`config.mk`:
```
export PLATFORM = ihp-sg13g2
export DESIGN_NAME = chip8_timer_ctrl_flat
export DESIGN_NICKNAME = d
export VERILOG_FILES = /design/src/rtl/chip8_timer_pkg.sv /design/src/rtl/chip8_timer_ctrl_if.sv /design/src/rtl/chip8_tone_gen.sv /design/src/rtl/chip8_timer_ctrl.sv /design/src/flat_wrapper.sv
export SDC_FILE = /design/constraint.sdc
export NUM_CORES = 1
export LEC_CHECK = 0
export BUFFER_PORTS_ARGS = -buffer_cell sg13g2_buf_2
export CAP_MARGIN = 30
export CORE_MARGIN = 20
export CORE_UTILIZATION = 45
export DETAILED_ROUTE_END_ITERATION = 10
export PLACE_DENSITY = 0.66
export SLEW_MARGIN = 20
export SYNTH_ARGS = -nofsm -noshare
export SYNTH_HDL_FRONTEND = slang
export SYNTH_SLANG_ARGS = --single-unit
```
`constraint.sdc`:
```
create_clock -name clk -period 1.9 [get_ports clk]
set_input_delay 0.095 -clock clk [delete_from_list [all_inputs] [get_ports clk]]
set_output_delay 0.095 -clock clk [all_outputs]
set_load 0.02 [all_outputs]
```
`src/rtl/chip8_timer_pkg.sv`:
```
// Shared constants and helpers for the CHIP-8 delay/sound timer controller.
package chip8_timer_pkg;

   localparam int TIMER_W = 8;

   localparam logic SEL_DT = 1'b0;
   localparam logic SEL_ST = 1'b1;

   // Buzzer half-period in clock cycles, floored at one so tiny clocks still toggle.
   function automatic int calc_half_period(input int clock_speed, input int tone_hz);
      int hp;
      hp = clock_speed / (2 * tone_hz);
      return (hp < 1) ? 1 : hp;
   endfunction

endpackage

```
`src/rtl/chip8_timer_ctrl_if.sv`:
```
// CPU-side valid/ready request and response channel of the timer controller.
interface chip8_timer_ctrl_if;
   import chip8_timer_pkg::*;

   logic               req_valid;
   logic               req_ready;
   logic               req_we;
   logic               req_sel;
   logic [TIMER_W-1:0] req_wdata;
   logic               rsp_valid;
   logic               rsp_ready;
   logic [TIMER_W-1:0] rsp_rdata;

   modport master (
      output req_valid, req_we, req_sel, req_wdata, rsp_ready,
      input  req_ready, rsp_valid, rsp_rdata
   );

   modport slave (
      input  req_valid, req_we, req_sel, req_wdata, rsp_ready,
      output req_ready, rsp_valid, rsp_rdata
   );

endinterface

```
`src/rtl/chip8_tone_gen.sv`:
```
// Square-wave buzzer: toggles tone_out every HALF_PERIOD cycles while enabled.
module chip8_tone_gen #(
   parameter int HALF_PERIOD = 113
) (
   input  logic clk,
   input  logic rst_n,
   input  logic enable,
   output logic tone_out
);

   localparam int CNT_W = (HALF_PERIOD > 1) ? $clog2(HALF_PERIOD) : 1;

   logic [CNT_W-1:0] cnt;

   // NOTE: sequential state uses non-blocking assignments so every flop samples pre-edge values.
   always_ff @(posedge clk or negedge rst_n) begin
      if (!rst_n) begin
         cnt      <= '0;
         tone_out <= 1'b0;
      end else if (!enable) begin
         cnt      <= '0;
         tone_out <= 1'b0;
      end else if (cnt == CNT_W'(HALF_PERIOD - 1)) begin
         cnt      <= '0;
         tone_out <= ~tone_out;
      end else begin
         cnt <= cnt + CNT_W'(1);
      end
   end

endmodule

```
`src/rtl/chip8_timer_ctrl.sv`:
```
// CHIP-8 delay/sound timer registers with 60 Hz decrement, CPU access and buzzer.
module chip8_timer_ctrl
   import chip8_timer_pkg::*;
#(
   parameter int CLOCK_SPEED = 100000,
   parameter int TONE_HZ     = 440
) (
   input  logic               clk,
   input  logic               rst_n,
   input  logic               tick_60hz,
   input  logic               hold,
   chip8_timer_ctrl_if.slave  bus,
   output logic               sound_active,
   output logic               st_expired,
   output logic               tone_out
);

   localparam int HALF_PERIOD = calc_half_period(CLOCK_SPEED, TONE_HZ);

   typedef enum logic [1:0] {
      S_OFF,
      S_IDLE,
      S_RESP
   } state_t;

   state_t             state, state_nxt;
   logic [TIMER_W-1:0] dt, st, rdata_q;
   logic               accept, accept_rd, wr_dt, wr_st, dec;

   assign accept    = bus.req_valid & bus.req_ready;
   assign accept_rd = accept & ~bus.req_we;
   assign wr_dt     = accept & bus.req_we & (bus.req_sel == SEL_DT);
   assign wr_st     = accept & bus.req_we & (bus.req_sel == SEL_ST);
   assign dec       = tick_60hz & ~hold;

   assign bus.rsp_valid = (state == S_RESP);
   assign bus.rsp_rdata = rdata_q;

   always_ff @(posedge clk or negedge rst_n) begin
      if (!rst_n) state <= S_OFF;
      else        state <= state_nxt;
   end

   // NOTE: every always_comb output gets a default first so no path can infer a latch.
   always_comb begin
      state_nxt     = state;
      bus.req_ready = 1'b0;
      unique case (state)
         S_OFF:  state_nxt = S_IDLE;
         S_IDLE: begin
            bus.req_ready = 1'b1;
            if (accept_rd) state_nxt = S_RESP;
         end
         S_RESP: begin
            bus.req_ready = bus.rsp_ready;
            if (bus.rsp_ready && !accept_rd) state_nxt = S_IDLE;
         end
         default: state_nxt = S_OFF;
      endcase
   end

   // Reads capture the pre-update register value; responses hold until consumed.
   always_ff @(posedge clk or negedge rst_n) begin
      if (!rst_n)         rdata_q <= '0;
      else if (accept_rd) rdata_q <= (bus.req_sel == SEL_ST) ? st : dt;
   end

   // A write on the same cycle as a tick wins and is not decremented.
   always_ff @(posedge clk or negedge rst_n) begin
      if (!rst_n) begin
         dt <= '0;
         st <= '0;
      end else begin
         if (wr_dt)                dt <= bus.req_wdata;
         else if (dec && dt != '0) dt <= dt - TIMER_W'(1);

         if (wr_st)                st <= bus.req_wdata;
         else if (dec && st != '0) st <= st - TIMER_W'(1);
      end
   end

   always_ff @(posedge clk or negedge rst_n) begin
      if (!rst_n) begin
         sound_active <= 1'b0;
         st_expired   <= 1'b0;
      end else begin
         sound_active <= (st != '0);
         st_expired   <= dec & ~wr_st & (st == TIMER_W'(1));
      end
   end

   chip8_tone_gen #(
      .HALF_PERIOD (HALF_PERIOD)
   ) u_tone_gen (
      .clk      (clk),
      .rst_n    (rst_n),
      .enable   (sound_active),
      .tone_out (tone_out)
   );

endmodule
```
`src/flat_wrapper.sv`:
```
// flat-port wrapper written by rule: the top's interface ports become plain ports
module chip8_timer_ctrl_flat import chip8_timer_pkg::*;
#(
   parameter int CLOCK_SPEED = 100000,
   parameter int TONE_HZ     = 440
)
  (clk, rst_n, tick_60hz, hold, sound_active, st_expired, tone_out, bus_req_valid, bus_req_we, bus_req_sel, bus_req_wdata, bus_rsp_ready, bus_req_ready, bus_rsp_valid, bus_rsp_rdata);
  chip8_timer_ctrl_if bus_i ();
  input  logic clk;
  input  logic rst_n;
  input  logic tick_60hz;
  input  logic hold;
  output logic sound_active;
  output logic st_expired;
  output logic tone_out;
  input wire logic [$bits(bus_i.req_valid)-1:0] bus_req_valid;
  input wire logic [$bits(bus_i.req_we)-1:0] bus_req_we;
  input wire logic [$bits(bus_i.req_sel)-1:0] bus_req_sel;
  input wire logic [$bits(bus_i.req_wdata)-1:0] bus_req_wdata;
  input wire logic [$bits(bus_i.rsp_ready)-1:0] bus_rsp_ready;
  output wire logic [$bits(bus_i.req_ready)-1:0] bus_req_ready;
  output wire logic [$bits(bus_i.rsp_valid)-1:0] bus_rsp_valid;
  output wire logic [$bits(bus_i.rsp_rdata)-1:0] bus_rsp_rdata;
  assign bus_i.req_valid = bus_req_valid;
  assign bus_i.req_we = bus_req_we;
  assign bus_i.req_sel = bus_req_sel;
  assign bus_i.req_wdata = bus_req_wdata;
  assign bus_i.rsp_ready = bus_rsp_ready;
  assign bus_req_ready = bus_i.req_ready;
  assign bus_rsp_valid = bus_i.rsp_valid;
  assign bus_rsp_rdata = bus_i.rsp_rdata;
  chip8_timer_ctrl #(.CLOCK_SPEED(CLOCK_SPEED), .TONE_HZ(TONE_HZ)) u_core (.clk(clk), .rst_n(rst_n), .tick_60hz(tick_60hz), .hold(hold), .bus(bus_i), .sound_active(sound_active), .st_expired(st_expired), .tone_out(tone_out));
endmodule
```
# Yosys cells after proc, flatten, opt, wreduce, memory -nomap -nowiden
# Cells that the tools add are included.
# Widths: inputs -> output; s select.
[word_totals]
regBits = 36
output_inout_bits = 13
[classes]
n_addsub = 3
eq_ne = 7
n_mux = 13
bitwise = 13
reduce_logical = 10
[ops]
columns = ["cell", "n"]
rows = [
  ["$mux 8", 5],
  ["$reduce_bool 8->1", 2],
  ["$sub 8x1->8 const B", 2],
  ["$mux 7", 2],
  ["$and 1x1->1", 8],
  ["$eq 8x1->1 const B", 1],
  ["$add 7x1->7 const B", 1],
  ["$eq 7x7->1 const B", 1],
  ["$pmux 2 s3", 1],
  ["$not 1->1", 5],
  ["$mux 2", 2],
  ["$ne 2x1->1 const B", 2],
  ["$reduce_bool 2->1", 2],
  ["$logic_and 1x1->1", 3],
  ["$eq 2x1->1 const B", 1],
  ["$eq 2x2->1 const B", 1],
  ["$logic_not 2->1", 1],
  ["$mux 1", 2],
  ["$ne 2x2->1 const B", 1],
  ["$pmux 1 s2", 1],
  ["$reduce_and 2->1", 1],
  ["$logic_not 1->1", 1],
]

# Longest topological paths before layout
# Gate-level depths: netlist (run 1).
[depth]
word_depth = 8
ltp_mapped = 5
depth_no_buf = 4

# Modules after synthesis
# A second synthesis (run 1) with hierarchy kept.
[hier_totals]
hier_cells = 189
hier_area_um2 = 3548.8
[modules_own_cells]
columns = ["mod", "instances", "cells_each", "area_per_inst_um2", "seq_area_each_um2"]
rows = [
  ["chip8_timer_ctrl", 1, 151, 2828.5, 1371.7],
  ["chip8_tone_gen", 1, 38, 720.3, 391.9],
]

# Worst setup path after synthesis (run 1)
# OpenSTA, ideal clock, no wires.
[synth_path]
path_type = "reg-to-reg"
start = "register u_core.state[0]"
end = "register u_core.st[1]"
setup_time_ps = 122
t_arrival_ps = 810
required_ps = 1778
slack_ps = 968
path_stages_with_launch = 6
path_buffers = 1
synth_period_minus_slack_ps = 932
cell_sequence = "dfrbpq_1 > nand3b_1 > a21oi_2 > and3_1 > buf_8 > mux2_1"
[synth_via]
elab_chain_cells = 6
word_cells_on_any_way = 8
classes_between = "eq/ne (2); mux (2); bitwise (3); reduce/logical (1)"
[synth_lines]
columns = ["item", "line_no", "source"]
rows = [
  ["from (decl)", "chip8_timer_ctrl.sv:26", "state_t state, state_nxt;"],
  ["from (signal assigned)", "chip8_timer_ctrl.sv:41", "else state <= state_nxt;"],
  ["$eq 2x2->1 or $eq 2x1->1 (tied branches)", "chip8_timer_ctrl.sv:48", "unique case (state)"],
  ["$pmux 1 s2 (*)", "chip8_timer_ctrl.sv:48", ""],
  ["$and 1x1->1 (*)", "chip8_timer_ctrl.sv:30", "assign accept = bus.req_valid & bus.req_ready;"],
  ["$and 1x1->1 (*) (2 in a row)", "chip8_timer_ctrl.sv:33", "assign wr_st = accept & bus.req_we & (bus.req_sel == SEL_ST);"],
  ["$mux 8 or $reduce_bool 2->1 (tied branches)", "n/a", ""],
  ["to (signal assigned)", "chip8_timer_ctrl.sv:77", "if (wr_st) st <= bus.req_wdata;"],
  ["to (signal assigned)", "chip8_timer_ctrl.sv:78", "else if (dec && st != '0) st <= st - TIMER_W'(1);"],
  ["to (decl)", "chip8_timer_ctrl.sv:27", "logic [TIMER_W-1:0] dt, st, rdata_q;"],
]
# Every way passes the cells marked *; elsewhere a longest branch is shown, timed or not.
# A chain may end at the register's enable or synchronous reset.

# Final worst setup path (run 1)
[layout_path]
start = "register u_core.state[0]"
end = "register u_core.dt[3]"
[layout_via]
elab_chain_cells = 6
word_cells_on_any_way = 8
classes_between = "eq/ne (2); mux (2); bitwise (3); reduce/logical (1)"
[layout_lines]
columns = ["item", "line_no", "source"]
rows = [
  ["$eq 2x2->1 or $eq 2x1->1 (tied branches)", "chip8_timer_ctrl.sv:48", ""],
  ["$pmux 1 s2 (*)", "chip8_timer_ctrl.sv:48", ""],
  ["$and 1x1->1 (*)", "chip8_timer_ctrl.sv:30", ""],
  ["$and 1x1->1 (*) (2 in a row)", "chip8_timer_ctrl.sv:32", "assign wr_dt = accept & bus.req_we & (bus.req_sel == SEL_DT);"],
  ["$mux 8 or $reduce_bool 2->1 (tied branches)", "n/a", ""],
  ["to (signal assigned)", "chip8_timer_ctrl.sv:74", "if (wr_dt) dt <= bus.req_wdata;"],
  ["to (signal assigned)", "chip8_timer_ctrl.sv:75", "else if (dec && dt != '0) dt <= dt - TIMER_W'(1);"],
  ["to (decl)", "chip8_timer_ctrl.sv:27", ""],
]
# Marks and branches as above.

==> results of run 1 <==
[per-stage QoR]
stage	total power (W)	worst slack [ns]	util [%]	hold WS (ns)	instance area, µm²
5_1_grt	0.00312	0.533	53.7	0.0471	3990
3_3_place_gp	0.00257	0.696	51.6	0.290	3830
6_report	0.00296	0.645	53.7	0.0679	3990
2_1_floorplan	0.00235	0.968	-	0.192	3610
3_5_place_dp	0.00261	0.646	51.6	0.293	3830
4_1_cts	0.00298	0.628	53.7	0.0569	3990
[routing by layer]
| layer | vias to the layer above | GRT usage, % | wire length [µm] |
|---|---|---|---|
| Metal5 | - | 0 | 12 |
| Metal4 | 3 | 0 | 258 |
| Metal3 | 46 | 8.05 | 2560 |
| Metal2 | 688 | 15.3 | 3470 |
| Metal1 | 777 | - | - |
[layout make-up]
type | instances | area, µm²
repair buffers | 38 | 327
clock inverters | 4 | 21.8
inverters | 7 | 38.1
clock buffers | 9 | 131
flip-flops and latches | 36 | 1760
multi-input cells | 138 | 1710
fillers | 403 | 3440
[sequential cells by signal, summed over array words and instances (netlist names)]
name,cells
u_core.st,8
u_core.u_tone_gen.tone_out,1
u_core.dt,8
u_core.u_tone_gen.cnt,7
u_core.sound_active,1
u_core.state,2
u_core.bus.rsp_rdata,8
u_core.st_expired,1
[power by group through the flow]
stage	logic (W)	registers, W	clock network [W]
final	0.000855	0.00175	0.000357
after global routing	0.000934	0.00178	0.000399
after CTS	0.000857	0.00175	0.000370
after detailed placement	0.000852	0.00176	0
after global placement	0.000825	0.00175	0
after floorplan	0.000617	0.00173	0
[path summary, 6_finish.rpt]
path | start | end | slack, ns | cells past startpoint
worst max-delay path | u_core.state[0]$_DFFE_PN0P_ | u_core.dt[3]$_DFFE_PN0P_ | 0.65 | 4
worst min-delay path | rst_n | u_core.sound_active$_DFF_PN0_ | 0.07 | 1
worst max register to register | u_core.state[0]$_DFFE_PN0P_ | u_core.dt[3]$_DFFE_PN0P_ | 0.65 | 4
worst min register to register | u_core.bus.rsp_rdata[4]$_DFFE_PN0P_ | u_core.bus.rsp_rdata[4]$_DFFE_PN0P_ | 0.32 | 1
max in group asynchronous | rst_n | u_core.bus.rsp_rdata[4]$_DFFE_PN0P_ | 1.31 | 3
min in group clk | bus_req_wdata[5] | u_core.st[5]$_DFFE_PN0P_ | 0.07 | 2
[cell usage in the layout, fill, tap and decap left out, types with 2 or more instances in the layout]
master,Yosys,final
sg13g2_nor2b_1,3,3
sg13g2_a21oi_1,8,8
sg13g2_mux2_1,36,36
sg13g2_nand2b_1,4,4
sg13g2_nor2_1,14,14
sg13g2_inv_1,7,11
sg13g2_buf_2,0,28
sg13g2_o21ai_1,15,15
sg13g2_and2_1,3,3
sg13g2_nor2b_2,2,2
sg13g2_nand2_1,8,8
sg13g2_xnor2_1,3,3
sg13g2_buf_1,2,10
sg13g2_nor3_1,5,5
sg13g2_nor4_2,5,5
sg13g2_nand3_1,4,4
sg13g2_xor2_1,2,2
sg13g2_nand4_1,2,2
sg13g2_or2_1,6,6
sg13g2_dfrbpq_1,36,36
sg13g2_nor4_1,2,2
sg13g2_and3_1,3,3
sg13g2_nand3b_1,6,6
sg13g2_buf_4,3,9
[cells by family after synthesis]
group	Yosys count	synth area share, %
AO/OA/AOI/OAI	26	6.83
XOR/XNOR	5	2.01
buffers and inverters	14	3.97
flip-flops	36	48.8
multiplexers	36	18.1
AND/OR/NAND/NOR	71	20.3
[critical path, delay by kind of cell (launching register included)]
kind,cells,cell delay [ns]
AOI/OAI and AO/OA,1,0.12
DFF,1,0.22
muxes,1,0.23
and+or+nand+nor,2,0.57
==> implementation parameters, run 1 <==
Parameter                              Value

Run status
  Outcome    finished, final reports clean

Power
  Comb power frac    28.9%
  P_leak    237 nW
  Total internal power    0.00214 W
  Power dissipated by switching net loads    0.000826 W
  Max IR drop VDD    4.23 mV
  Switching power share of the total    27.9%
  Clock group share of total power    12.1%
  Sequential group share of total power    59.1%
  P per Cell Area    743 nW/µm²

STA
  Unrepaired setup endpoints after global routing    no
  Number of pins with negative max-slew slack in the final report    0
  Final worst clock skew    0.00791 ns
  Number of endpoints failing setup at the final stage    0
  Fin crit period    1.25 ns
  Worst-Margin Slew    0.450 ns
  Total Negative Setup Slacks    0 ns
  Highest attainable clock frequency    797 MHz
  Tightest slew margin relative to the limit    82.0%
  Final hold violation count    0
  Period Utilization, post-route    66.1%
  Max-fanout violation count    0

Critical path
  Longest individual stage delay on the worst path    0.40 ns
  Element type at the critical path start    flip-flop
  Maximum fanout encountered on the critical timing path    8
  Most used cell, CP    sg13g2_nand3b_1
  Crit Path Category    reg -> reg
  Worst path slowest cell    sg13g2_nand3b_1
  Crit path capture type    flip-flop
  Endpoint required time on the critical path    2.00 ns
  CP arrival    1.36 ns
  List of cells traversed by the critical path    nand3b_1, a21oi_2, nand3b_1, mux2_1

Yosys
  Post-synthesis instance area    3610 µm²
  Proportion of synthesized chip area in sequential cells    48.8%
  Average footprint of a synthesized cell    19.2 µm²
  Synth warn    1
  Cell type with the highest aggregate area in the netlist    sg13g2_dfrbpq_1
  Cells after Synth    188
  Count of distinct cell types in the synthesized netlist    31
  Dominant synthesized flop cell    sg13g2_dfrbpq_1
  Synth top cells by count    sg13g2_dfrbpq_1 (36), sg13g2_mux2_1 (36), sg13g2_o21ai_1 (15), sg13g2_nor2_1 (14)
  Synthesized flop and latch total    36
  Biggest area contributors in the synthesized netlist    sg13g2_dfrbpq_1 (49%), sg13g2_mux2_1 (18%), sg13g2_o21ai_1 (3.8%)
  Synth top area share    48.8%
  Synthesized net count    204

Clock tree
  PostCTS Resize Cnt    0
  Maximum count of clock buffers along a single path    2
  Number of buffers inserted during clock tree synthesis    9
  Number of buffers inserted by post-CTS setup repair    0
  Clock transition time at the flip-flop clock pins of the worst setup and hold paths    0.04 ns
  CTS tree    done
  Clock Tree Root    sg13g2_buf_4
  Total clock sinks    36
  Later-pin clock latency in the skew report    0.23 ns
  H-tree levels    3
  Hold buffer count at CTS    0

Detailed routing
  Routed len/inst    27.2 µm
  Antenna-violating nets left    0
  Wirelength, routed    6.31 mm
  Initial detailed-routing violation count    91
  Total number of vias    1514
  Average via count per standard cell    6.53
  Post-detailed-route DRC marker count    0
  Count of TritonRoute iterations in the first routing pass    4

Floorplanning
  Number of tap cells added at floorplan    0
  Number of primary I/O pins    29
  Core outline area    7420 µm²
  Die Width    130 µm
  Floorplan row count    22
  Effective utilization at floorplan    48.7%
  Overall die area    16800 µm²
  Die height    130 µm

Placed design
  Dpl hpwl    4.85 mm
  Count of port buffers added during placement    28
  Placed cell count    219
  GPL Wtd Cong    0.471

Finish
  Fraction of final layout cells sized beyond drive strength 1    20.3%
  Layout net count    246
  Fin cells    232
  Number of diodes    0
  Signed area change from the synthesized netlist to the final layout    10.3%

Run
  Max Cap Violations    0

Global route
  Number of global-route vias before repair    1533
  Antenna violations before repair    0
  First-pass GRT wire length    10.0 mm
  GR Util All Layers    5.62%
  Largest net degree at the start of global routing    9
  Leftover overflow at the end of global routing    0

Worst hold path
  Worst hold path class    in -> async
Power figures use the tool's default switching activity.
==> run 2, diff against run 1 <==
--- a/config.mk
+++ b/config.mk
@@ -5,6 +5,7 @@
 export SDC_FILE = /design/constraint.sdc
 export NUM_CORES = 1
 export LEC_CHECK = 0
+export ABC_AREA = 1
 export BUFFER_PORTS_ARGS = -buffer_cell sg13g2_buf_2
 export CAP_MARGIN = 30
 export CORE_MARGIN = 20
==> constraint.sdc (replaced) <==
create_clock -name clk -period 1.3 [get_ports clk]
set_input_delay 0.065 -clock clk [delete_from_list [all_inputs] [get_ports clk]]
set_output_delay 0.065 -clock clk [all_outputs]
set_load 0.02 [all_outputs]
==> implementation parameters, run 2 <==
Parameter                              Value

Critical path
  Element type at the critical path start    flip-flop
  Capturing element of the worst setup path    u_core.dt[1]$_DFFE_PN0P_
  List of cells traversed by the critical path    nor2_2, nand4_1, nor2_2, nand2_2, o21ai_1, buf_2, nand3_1, nand2_1
  R2R setup slack    0.12 ns
  Longest individual stage delay on the worst path    0.20 ns
  Stages on worst setup path    8
  Buffers & Inverters on Critical Path    1
  Crit path capture type    flip-flop
  Reg-to-reg startpoint    u_core.dt[1]$_DFFE_PN0P_
  Crit Path Category    reg -> reg
  Critical R2R Capture    u_core.dt[1]$_DFFE_PN0P_
  Worst setup startpoint    u_core.dt[1]$_DFFE_PN0P_
  CP arrival    1.28 ns
  Most used cell, CP    sg13g2_nor2_2
  Maximum fanout encountered on the critical timing path    5
  Endpoint required time on the critical path    1.40 ns
  Depth of the most critical reg-to-reg path    8
  Worst path slowest cell    sg13g2_dfrbpq_1
  Critical path's top delay family    simple AND/OR/NAND/NOR gates

Placed design
  DP Area    3950 µm²
  Count of port buffers added during placement    28
  GPL Wtd Cong    0.496
  Placed cell count    294
  Dpl hpwl    5.31 mm

STA
  Unrepaired setup endpoints after global routing    yes
  Final hold violation count    0
  Worst-Margin Slew    0.231 ns
  Fin crit period    1.18 ns
  Tightest slew margin relative to the limit    90.8%
  Max-fanout violation count    0
  Period Utilization, post-route    90.7%
  Number of endpoints failing setup at the final stage    0
  Total Negative Setup Slacks    0 ns
  Final worst clock skew    0.00528 ns
  Highest attainable clock frequency    848 MHz
  Number of pins with negative max-slew slack in the final report    0
  Worst hold slack    0.0305 ns

Yosys
  Most used standard cell by instance count after synthesis    sg13g2_nand2_1
  Cell type with the highest aggregate area in the netlist    sg13g2_dfrbpq_1
  Biggest area contributors in the synthesized netlist    sg13g2_dfrbpq_1 (49%), sg13g2_nand2_1 (13%), sg13g2_o21ai_1 (6.1%)
  Dominant synthesized flop cell    sg13g2_dfrbpq_1
  Proportion of synthesized chip area in sequential cells    49.4%
  Count of distinct cell types in the synthesized netlist    23
  Post-synthesis instance area    3570 µm²
  Synth warn    1
  Average footprint of a synthesized cell    14.4 µm²
  Synth top cells by count    sg13g2_nand2_1 (62), sg13g2_dfrbpq_1 (36), sg13g2_inv_1 (24), sg13g2_o21ai_1 (24), sg13g2_nand3_1 (22)
  Cells after Synth    248
  Synth top area share    49.4%
  Synthesized flop and latch total    36
  Synthesized net count    264

Finish
  Highest-count cells in the layout ignoring fill and taps    sg13g2_nand2_1 (62), sg13g2_dfrbpq_1 (36), sg13g2_buf_2 (29)
  Post-route cell area    4120 µm²
  Layout net count    323
  Fraction of final layout cells sized beyond drive strength 1    16.2%
  Final cell utilization of the core    55.8%
  Most common library cell in the layout ignoring fill and taps    sg13g2_nand2_1
  Number of diodes    0
  Signed area change from the synthesized netlist to the final layout    15.6%
  Fin cells    309

Detailed routing
  Antenna-violating nets left    0
  Count of TritonRoute iterations in the first routing pass    4
  WL Metal3    3.24 mm
  Metal4 WL    205 µm
  Initial detailed-routing violation count    116
  Post-detailed-route DRC marker count    0
  Average via count per standard cell    5.65
  Routed len/inst    21.8 µm
  Total number of vias    1747
  Wirelength, routed    6.74 mm
  Post-route Metal2 wirelength    3.30 mm

Global route
  GR Util All Layers    6.02%
  Antenna violations before repair    0
  First-pass GRT wire length    10.9 mm
  Leftover overflow at the end of global routing    0
  Number of global-route vias before repair    1837
  Largest net degree at the start of global routing    9

Floorplanning
  Effective utilization at floorplan    48.3%
  Overall die area    16700 µm²
  Die height    129 µm
  Die Width    129 µm
  Core outline area    7380 µm²
  Floorplan row count    22
  Number of tap cells added at floorplan    0
  Number of primary I/O pins    29

Power
  Comb power frac    31.4%
  Clock group share of total power    12.2%
  Power dissipated by switching net loads    0.00124 W
  Sequential group share of total power    56.4%
  Total internal power    0.00303 W
  Max IR drop VDD    9.43 mV
  Switching power share of the total    29.1%
  P per Cell Area    1040 nW/µm²
  P_leak    219 nW

Clock tree
  Total clock sinks    36
  Later-pin clock latency in the skew report    0.22 ns
  Hold buffer count at CTS    0
  Maximum count of clock buffers along a single path    2
  H-tree levels    3
  Clock transition time at the flip-flop clock pins of the worst setup and hold paths    0.04 ns
  Number of buffers inserted during clock tree synthesis    9
  Clock Tree Root    sg13g2_buf_4
  CTS tree    done

Worst hold path
  Worst hold path class    in -> reg
  Worst hold stages    3

Run
  Max Cap Violations    0

Run status
  Outcome    finished, final reports clean
-- run 2: how the worst min path moves through the flow --
stage / start / to / slack, ns
6_report: bus_req_wdata[7] / u_core.dt[7]$_DFFE_PN0P_ / 0.03
5_1_grt: bus_req_wdata[7] / u_core.dt[7]$_DFFE_PN0P_ / 0.02
4_1_cts: bus_req_wdata[7] / u_core.dt[7]$_DFFE_PN0P_ / 0.03
3_5_place_dp: u_core.u_tone_gen.cnt[0]$_DFF_PN0_ / u_core.u_tone_gen.cnt[0]$_DFF_PN0_ / 0.26
3_3_place_gp: bus_req_wdata[7] / u_core.dt[7]$_DFFE_PN0P_ / 0.26
2_1_floorplan: rst_n / u_core.bus.rsp_rdata[0]$_DFFE_PN0P_ / 0.16
-- run 2: stage by stage --
| stage | power [W] | worst slack [ns] |
|---|---|---|
| finish | 0.00427 | 0.121 |
| global route | 0.00455 | -0.0121 |
| CTS | 0.00430 | 0.0515 |
| detailed placement | 0.00377 | 0.0737 |
| global placement | 0.00374 | 0.0370 |
| floorplan | 0.00333 | 0.172 |
-- run 2: area by class of cell --
cell class | count | area [µm²]
fillers | 439 | 3260
repair buffers | 54 | 459
clock buffers | 9 | 131
flip-flops and latches | 36 | 1760
inverters | 26 | 147
multi-input cells | 180 | 1600
clock inverters | 4 | 21.8
-- run 2: worst reg2reg max path, delay by kind of cell (launching register included) --
family / cells / stage delay [ns]
buffers and inverters: 1 / 0.16
AND/OR/NAND/NOR: 6 / 0.52
AO/OA/AOI/OAI: 1 / 0.19
flip-flops: 1 / 0.20
-- run 2: timing repair --
action,CTS,global route
resized for setup,0,1
setup endpoints to repair,0,8
setup buffers,0,2
-- run 2: power by group through the flow --
stage	clock network [W]	logic, W	registers (W)
final	0.000520	0.00134	0.00241
after global placement	0	0.00132	0.00242
after floorplan	0	0.000864	0.00246
after CTS	0.000535	0.00135	0.00241
after global routing	0.000585	0.00151	0.00245
after detailed placement	0	0.00134	0.00243
-- run 2: per-layer routing --
layer   share of wire [%]  up-vias  track usage, %
Metal5                  0        -               0
Metal4                3.0        0           0.201
Metal3                 48       36            10.1
Metal2                 49      758            14.4
Metal1                  -      953               -
-- run 2: cell families (layout without fill, tap and decap cells) --
| family | count (synthesis) | in the layout | share of synthesized area, % |
|---|---|---|---|
| simple gates | 136 | 136 | 31.2 |
| flops | 36 | 36 | 49.4 |
| compound gates | 32 | 32 | 8.34 |
| buf+inv | 32 | 93 | 5.69 |
| xor+xnor | 7 | 7 | 2.85 |
| mux | 5 | 5 | 2.54 |
